[src/rtl/rv32_pkg.sv]
// Shared RV32I encoding definitions: format codes, major opcodes,
// NOP word, field bundle and an immediate range helper.
package rv32_pkg;

  typedef enum logic [2:0] {
    FMT_R = 3'd0,
    FMT_I = 3'd1,
    FMT_S = 3'd2,
    FMT_B = 3'd3,
    FMT_U = 3'd4,
    FMT_J = 3'd5
  } fmt_e;

  localparam logic [6:0] OP_OP     = 7'b0110011;
  localparam logic [6:0] OP_LOAD   = 7'b0000011;
  localparam logic [6:0] OP_IMM    = 7'b0010011;
  localparam logic [6:0] OP_JALR   = 7'b1100111;
  localparam logic [6:0] OP_STORE  = 7'b0100011;
  localparam logic [6:0] OP_BRANCH = 7'b1100011;
  localparam logic [6:0] OP_LUI    = 7'b0110111;
  localparam logic [6:0] OP_AUIPC  = 7'b0010111;
  localparam logic [6:0] OP_JAL    = 7'b1101111;

  localparam logic [6:0] F7_ZERO = 7'b0000000;
  localparam logic [6:0] F7_ALT  = 7'b0100000;

  localparam logic [31:0] NOP_WORD = 32'h0000_0013;

  typedef struct packed {
    logic [2:0]  fmt;
    logic [6:0]  opcode;
    logic [2:0]  func3;
    logic [6:0]  func7;
    logic [4:0]  rd;
    logic [4:0]  rs1;
    logic [4:0]  rs2;
    logic [31:0] imm;
  } fields_t;

  // True when v[31:msb] are all equal, i.e. v is a sign extension
  // of its low msb+1 bits.
  function automatic logic sext_fits(
    input logic [31:0] v,
    input logic [4:0]  msb
  );
    logic [31:0] t;
    t = 32'($signed(v) >>> msb);
    return (t == '0) || (t == '1);
  endfunction

endpackage

[src/rtl/instr_field_pack.sv]
// Combinational RV32I legality check and bit packing.
// Ports: f (field bundle) in; instr (word or NOP), illegal out.
module instr_field_pack
  import rv32_pkg::*;
(
  input  fields_t     f,
  output logic [31:0] instr,
  output logic        illegal
);

  logic        is_r, is_i, is_s;
  logic        is_b, is_u, is_j;
  logic        shift, f3_alt;
  logic        fit11, fit12, fit20;
  logic        legal;
  logic [31:0] word;

  assign is_r = f.fmt == FMT_R;
  assign is_i = f.fmt == FMT_I;
  assign is_s = f.fmt == FMT_S;
  assign is_b = f.fmt == FMT_B;
  assign is_u = f.fmt == FMT_U;
  assign is_j = f.fmt == FMT_J;

  assign shift = (f.opcode == OP_IMM) &&
                 (f.func3 == 3'b001 ||
                  f.func3 == 3'b101);
  assign f3_alt = f.func3 == 3'b101;

  assign fit11 = sext_fits(f.imm, 5'd11);
  assign fit12 = sext_fits(f.imm, 5'd12);
  assign fit20 = sext_fits(f.imm, 5'd20);

  always_comb begin
    legal = 1'b0;
    word  = '0;
    unique case (1'b1)
      is_r: begin
        legal = (f.opcode == OP_OP) &&
                ((f.func7 == F7_ZERO) ||
                 (f.func7 == F7_ALT &&
                  (f.func3 == 3'b000 || f3_alt)));
        word = {f.func7, f.rs2, f.rs1,
                f.func3, f.rd, f.opcode};
      end
      is_i: begin
        if (shift) begin
          legal = (f.imm[31:5] == '0) &&
                  ((f.func7 == F7_ZERO) ||
                   (f.func7 == F7_ALT && f3_alt));
          word = {f.func7, f.imm[4:0], f.rs1,
                  f.func3, f.rd, f.opcode};
        end else begin
          if (f.opcode == OP_IMM)
            legal = fit11;
          else if (f.opcode == OP_LOAD)
            legal = fit11 && (f.func3 inside
                    {3'b000, 3'b001, 3'b010,
                     3'b100, 3'b101});
          else if (f.opcode == OP_JALR)
            legal = fit11 && f.func3 == 3'b000;
          word = {f.imm[11:0], f.rs1,
                  f.func3, f.rd, f.opcode};
        end
      end
      is_s: begin
        legal = (f.opcode == OP_STORE) &&
                (f.func3 <= 3'b010) && fit11;
        word = {f.imm[11:5], f.rs2, f.rs1,
                f.func3, f.imm[4:0], f.opcode};
      end
      is_b: begin
        legal = (f.opcode == OP_BRANCH) &&
                (f.func3 != 3'b010) &&
                (f.func3 != 3'b011) &&
                fit12 && !f.imm[0];
        word = {f.imm[12], f.imm[10:5], f.rs2,
                f.rs1, f.func3, f.imm[4:1],
                f.imm[11], f.opcode};
      end
      is_u: begin
        legal = (f.opcode == OP_LUI ||
                 f.opcode == OP_AUIPC) &&
                (f.imm[11:0] == '0);
        word = {f.imm[31:12], f.rd, f.opcode};
      end
      is_j: begin
        legal = (f.opcode == OP_JAL) &&
                fit20 && !f.imm[0];
        word = {f.imm[20], f.imm[10:1], f.imm[11],
                f.imm[19:12], f.rd, f.opcode};
      end
      default: legal = 1'b0;
    endcase
  end

  assign instr   = legal ? word : NOP_WORD;
  assign illegal = ~legal;

endmodule

[src/rtl/instr_encoder.sv]
// Two-stage valid/ready RV32I encoder: S1 holds fields, S2 holds word,
// address and illegal flag. Ports: field bundle in, encoded word out.
module instr_encoder
  import rv32_pkg::*;
#(
  parameter logic [31:0] BASE_ADDR   = 32'h0000_0000,
  parameter int          DEPTH_WORDS = 256
) (
  input  logic        CLK,
  input  logic        RESET_N,
  input  logic        IN_VALID,
  output logic        IN_READY,
  input  logic [2:0]  FMT,
  input  logic [6:0]  OPCODE,
  input  logic [2:0]  FUNC3,
  input  logic [6:0]  FUNC7,
  input  logic [4:0]  RD,
  input  logic [4:0]  RS1,
  input  logic [4:0]  RS2,
  input  logic [31:0] IMM,
  output logic        OUT_VALID,
  input  logic        OUT_READY,
  output logic [31:0] INSTR,
  output logic [31:0] INSTR_ADDR,
  output logic        ILLEGAL,
  output logic [7:0]  ERR_COUNT
);

  localparam logic [31:0] LAST_ADDR =
    BASE_ADDR + 32'(4 * (DEPTH_WORDS - 1));

  fields_t     in_f;
  fields_t     s1_f;
  logic        s1_valid;
  logic        s2_valid;
  logic        s2_free;
  logic        s1_move;
  logic        accept;
  logic        out_fire;
  logic [31:0] pk_instr;
  logic        pk_illegal;
  logic [31:0] instr_q;
  logic [31:0] addr_q;
  logic        illegal_q;
  logic [7:0]  err_q;

  always_comb begin
    in_f        = '0;
    in_f.fmt    = FMT;
    in_f.opcode = OPCODE;
    in_f.func3  = FUNC3;
    in_f.func7  = FUNC7;
    in_f.rd     = RD;
    in_f.rs1    = RS1;
    in_f.rs2    = RS2;
    in_f.imm    = IMM;
  end

  assign s2_free  = ~s2_valid | OUT_READY;
  assign s1_move  = s1_valid & s2_free;
  // Held low during reset so nothing is taken in that window.
  assign IN_READY = RESET_N & (~s1_valid | s2_free);
  assign accept   = IN_VALID & IN_READY;
  assign out_fire = s2_valid & OUT_READY;

  always_ff @(posedge CLK or negedge RESET_N) begin
    if (!RESET_N) begin
      s1_valid <= 1'b0;
      s1_f     <= '0;
    end else begin
      if (~s1_valid | s2_free)
        s1_valid <= IN_VALID;
      if (accept)
        s1_f <= in_f;
    end
  end

  instr_field_pack u_pack (
    .f       (s1_f),
    .instr   (pk_instr),
    .illegal (pk_illegal)
  );

  always_ff @(posedge CLK or negedge RESET_N) begin
    if (!RESET_N) begin
      s2_valid  <= 1'b0;
      instr_q   <= '0;
      illegal_q <= 1'b0;
    end else begin
      if (s2_free)
        s2_valid <= s1_valid;
      if (s1_move) begin
        instr_q   <= pk_instr;
        illegal_q <= pk_illegal;
      end
    end
  end

  // Address is bound at output, so it always follows output order.
  always_ff @(posedge CLK or negedge RESET_N) begin
    if (!RESET_N) begin
      addr_q <= BASE_ADDR;
      err_q  <= '0;
    end else if (out_fire) begin
      addr_q <= (addr_q == LAST_ADDR) ?
                BASE_ADDR : addr_q + 32'd4;
      if (illegal_q && err_q != 8'hFF)
        err_q <= err_q + 8'd1;
    end
  end

  assign OUT_VALID  = s2_valid;
  assign INSTR      = instr_q;
  assign INSTR_ADDR = addr_q;
  assign ILLEGAL    = illegal_q;
  assign ERR_COUNT  = err_q;

endmodule

[config.mk]
export PLATFORM = asap7
export DESIGN_NAME = instr_encoder
export DESIGN_NICKNAME = d
export VERILOG_FILES = /design/src/rtl/rv32_pkg.sv /design/src/rtl/instr_field_pack.sv /design/src/rtl/instr_encoder.sv
export SDC_FILE = /design/constraint.sdc
export NUM_CORES = 1
export LEC_CHECK = 0
export ABC_AREA = 1
export BUFFER_PORTS_ARGS = -buffer_cell BUFx2_ASAP7_75t_R
export CORE_ASPECT_RATIO = 0.8
export CORE_MARGIN = 2.5
export CORE_UTILIZATION = 58
export CORNER = BC
export DETAILED_ROUTE_END_ITERATION = 7
export GPL_TIMING_DRIVEN = 0
export PLACE_DENSITY_LB_ADDON = 0.15
export SLEW_MARGIN = 30
export SYNTH_ARGS = -nofsm -noshare
export SYNTH_HDL_FRONTEND = slang
export SYNTH_SLANG_ARGS = --single-unit
export TNS_END_PERCENT = 50
[constraint.sdc]
# times in ps, capacitances in fF
create_clock -name CLK -period 235 [get_ports CLK]
set_input_delay 47 -clock CLK [delete_from_list [all_inputs] [get_ports CLK]]
set_output_delay 47 -clock CLK [all_outputs]
set_load 5 [all_outputs]
==> results.txt <==
Tot Pwr: 2.98 mW
Adder-Cell Fraction of Synth Area: 0%
Most frequent cells in the layout: BUFx2, NOR2x1, DFFASRHQNx1, TIEHIx1, INVx1
Slew Limit Fails: 0
Clk root buf: BUFx4
Placed instance count: 1235
Relative slew slack: 66.2%
Worst Clk Skew: 4.49 ps
Die Height: 17.8 um
Non-Filler Instances: 1394
CP Class: flop to flop
Sink Count: 139
Period utilisation layout: 98.3%
Number of max-cap violations: 0
Die ar.: 373 sq um
HP Class: input port to flop
Max Root-Sink Buffers: 2
Multi-input gate area: 56.6 sq um
Reg2reg start: s1_f[25]$_DFFE_PN0P_
Via count: 9179
Nets: 1360
Vias per cell: 6.58
Largest family of logic cells by synthesized area: simple AND/OR/NAND/NOR gates
Hold Path Depth: 3
CP Data Required Time: 290 ps
Dpl hpwl: 2.25 mm
Boundary Pins: 146
Die Width: 21.0 um
CP Cell Sequence: NOR2x1 > NAND2x1 > NOR3x1 > NAND2x1 > NAND2x1 > NAND2x1 > AOI21x1 > OAI21x1 > BUFx6f > BUFx12f > OAI21x1
Outcome: complete, no violations
RSZ-0062 raised after global routing: true
Crit-path max FO: 10
Initial DRC count: 250
Worst r2r dst: INSTR[19]$_DFFE_PN0P_
Largest net degree at the start of global routing: 56
Cell Rows: 46
CP Capture Type: flop
Largest vdd supply drop: 8550 uV
Post-layout instance area: 154 sq um
Worst slack at placement: -57.9 ps
Worst hold endpoint: OUT_VALID$_DFFE_PN0P_
Final Hold Fails: 0
Most common cell after layout, fill and taps aside: BUFx2
#FFs+latches synth: 139
Final setup margin: 3.99 ps
Post-Route WL: 2.92 mm
Final min period: 231 ps
Simple-gate area share of the yosys netlist: 28.5%
Dpl cell area: 138 sq um
Final setup vio count: 0
I/O Buffers: 143
Reg2reg path depth: 11
Power per cell area: 19400 mW/mm^2
Fillers: 988
Area grow syn2layout: 29.8%
Syn avg cell area: 0.138 sq um
Netlist Area Pre-Place: 118 sq um
Sequential fraction of the synthesis area: 44.5%
CP bufs+invs: 2
Setup_tns: 0 ps
Antenna viol nets, final: 0
Clock latency on the worst-skew pair: 63 ps
# diodes: 0
TritonCTS clock tree: done
Congestion Overflow GR: 0
Xor-xnor portion of the synthesized cell area: 3.52%
CP max-delay cell: DFFASRHQNx1
Post-synthesis compound-gate area fraction: 15.7%
WL per Instance: 2.10 um
Seq. cell area: 52.7 sq um
Synthesis Warnings: 1
GRT Util Overall: 9.30%
Core area: 198 sq um
Cells after Synth: 859
First-pass DRT Iterations: 4
Arr. time, crit path: 286 ps
Top delay family on crit path: simple AND/OR/NAND/NOR gates
Most used cell, CP: NAND2x1
Htree depth: 4
Leak: 81.5 nW
Max Clk Rate: 4330 MHz
Distinct cell type count after synthesis: 37
Initial Util: 59.8%
Worst-margin pin slew: 108 ps
Clock slew at reported path FFs: 12 ps
CTS Buf Count: 17
Vias in the first global route: 8298
Final GP Congestion: 0.594
First-pass GRT wire length: 4.44 mm
Worst Hold Launch: OUT_READY
Fraction of layout cells with a size suffix above 1: 32.9%
R2r setup slk: 4 ps
DRC Markers: 0
Max incr delay on CP: 57 ps
Startpoint type of the worst setup path: flop
synthesized netlist by cell type, drive strengths merged:
cell / instances / area share [%]
AND4: 14 / 1.2
OR4: 5 / 0.43
OA22: 1 / 0.12
NOR2: 156 / 12
AOI221: 1 / 0.17
OR2: 1 / 0.074
AND3: 29 / 2.3
OAI21: 39 / 3.8
INV: 125 / 4.7
AND2: 24 / 1.8
OA211: 1 / 0.099
TIELO: 1 / 0.037
NAND2: 107 / 8.2
OA21: 13 / 1.1
AO21: 84 / 6.2
AND5: 1 / 0.099
AOI21: 24 / 2.4
XOR2: 26 / 3.5
NOR3: 6 / 0.92
BUF: 35 / 3.0
TIEHI: 1 / 0.037
AOI22: 8 / 0.99
NAND3: 12 / 1.6
OAI22: 6 / 0.74
DFFASRHQN: 139 / 45
routing by layer:
layer	vias up	track usage (%)	wire, um
M2	4968	22.7	1090
M3	687	16.6	1290
M5	0	2.10	93
M4	97	4.46	448
M7	-	0	0
M1	3427	-	-
M6	0	0	0
how the worst max path moves through the flow:
stage / startpoint / end / slack (ps) / depth (start not counted)
floorplan: OUT_VALID$_DFFE_PN0P_ / INSTR_ADDR[17]$_DFFE_PN0P_ / 5 / 10
CTS: s1_f[65]$_DFFE_PN0P_ / INSTR[29]$_DFFE_PN0P_ / -0.07 / 12
global placement: RESET_N / s1_f[46]$_DFFE_PN0P_ / -189 / 9
finish: s1_f[25]$_DFFE_PN0P_ / INSTR[19]$_DFFE_PN0P_ / 4 / 11
global route: s1_f[22]$_DFFE_PN0P_ / INSTR[19]$_DFFE_PN0P_ / -2 / 12
detailed placement: RESET_N / s1_f[46]$_DFFE_PN0P_ / -58 / 10
where the power goes:
| group | switching, mW | internal, mW | leakage, nW |
|---|---|---|---|
| registers | 0.139 | 0.858 | 15.6 |
| logic | 0.609 | 0.471 | 61.3 |
| clock network | 0.370 | 0.537 | 4.64 |
| total | 1.12 | 1.87 | 81.5 |
kinds of logic after synthesis:
group,Yosys count
AO/OA/AOI/OAI,177
XOR/XNOR,26
buffers and inverters,160
other,2
AND/OR/NAND/NOR,355
flip-flops,139
cell type report:
class / instances / area share, %
Clock inverter: 8 / 0.446
Multi-Input combinational cell: 558 / 36.8
Clock buffer: 24 / 2.89
Timing Repair Buffer: 272 / 13.8
Buffer: 35 / 2.36
Tie cell: 141 / 4.01
Inverter: 125 / 3.65
Tap cell: 92 / 1.75
Sequential cell: 139 / 34.3
metrics by stage:
stage	hold slack [ps]	util, %
6_report	5.43	77.7
5_1_grt	3.54	77.7
4_1_cts	0.227	75.8
3_5_place_dp	37.3	69.9
3_3_place_gp	37.3	69.5
2_1_floorplan	30.1	-
sequential cells by signal, summed over array words and instances, names as in the netlist:
signal	cells
INSTR	31
INSTR_ADDR	30
s1_valid	1
s1_f	67
ILLEGAL	1
ERR_COUNT	8
OUT_VALID	1
worst register-to-register path, stage by stage, from the launching register on:
cell and delay, ps:
DFFASRHQNx1 57, NOR2x1 17, NAND2x1 17, NOR3x1 20
NAND2x1 21, NAND2x1 11, NAND2x1 11, AOI21x1 13
OAI21x1 15, BUFx6f 18, BUFx12f 17, OAI21x1 9
timing repair:
action | 4_1_cts | 5_1_grt
setup buffers | 16 | 40
hold buffers | 70 | 1
hold endpoints to repair | 100 | 1
setup endpoints to repair | 22 | 82
pin swaps | 5 | 14
gates resized for setup | 2 | 4
Power figures use the tool's default switching activity.
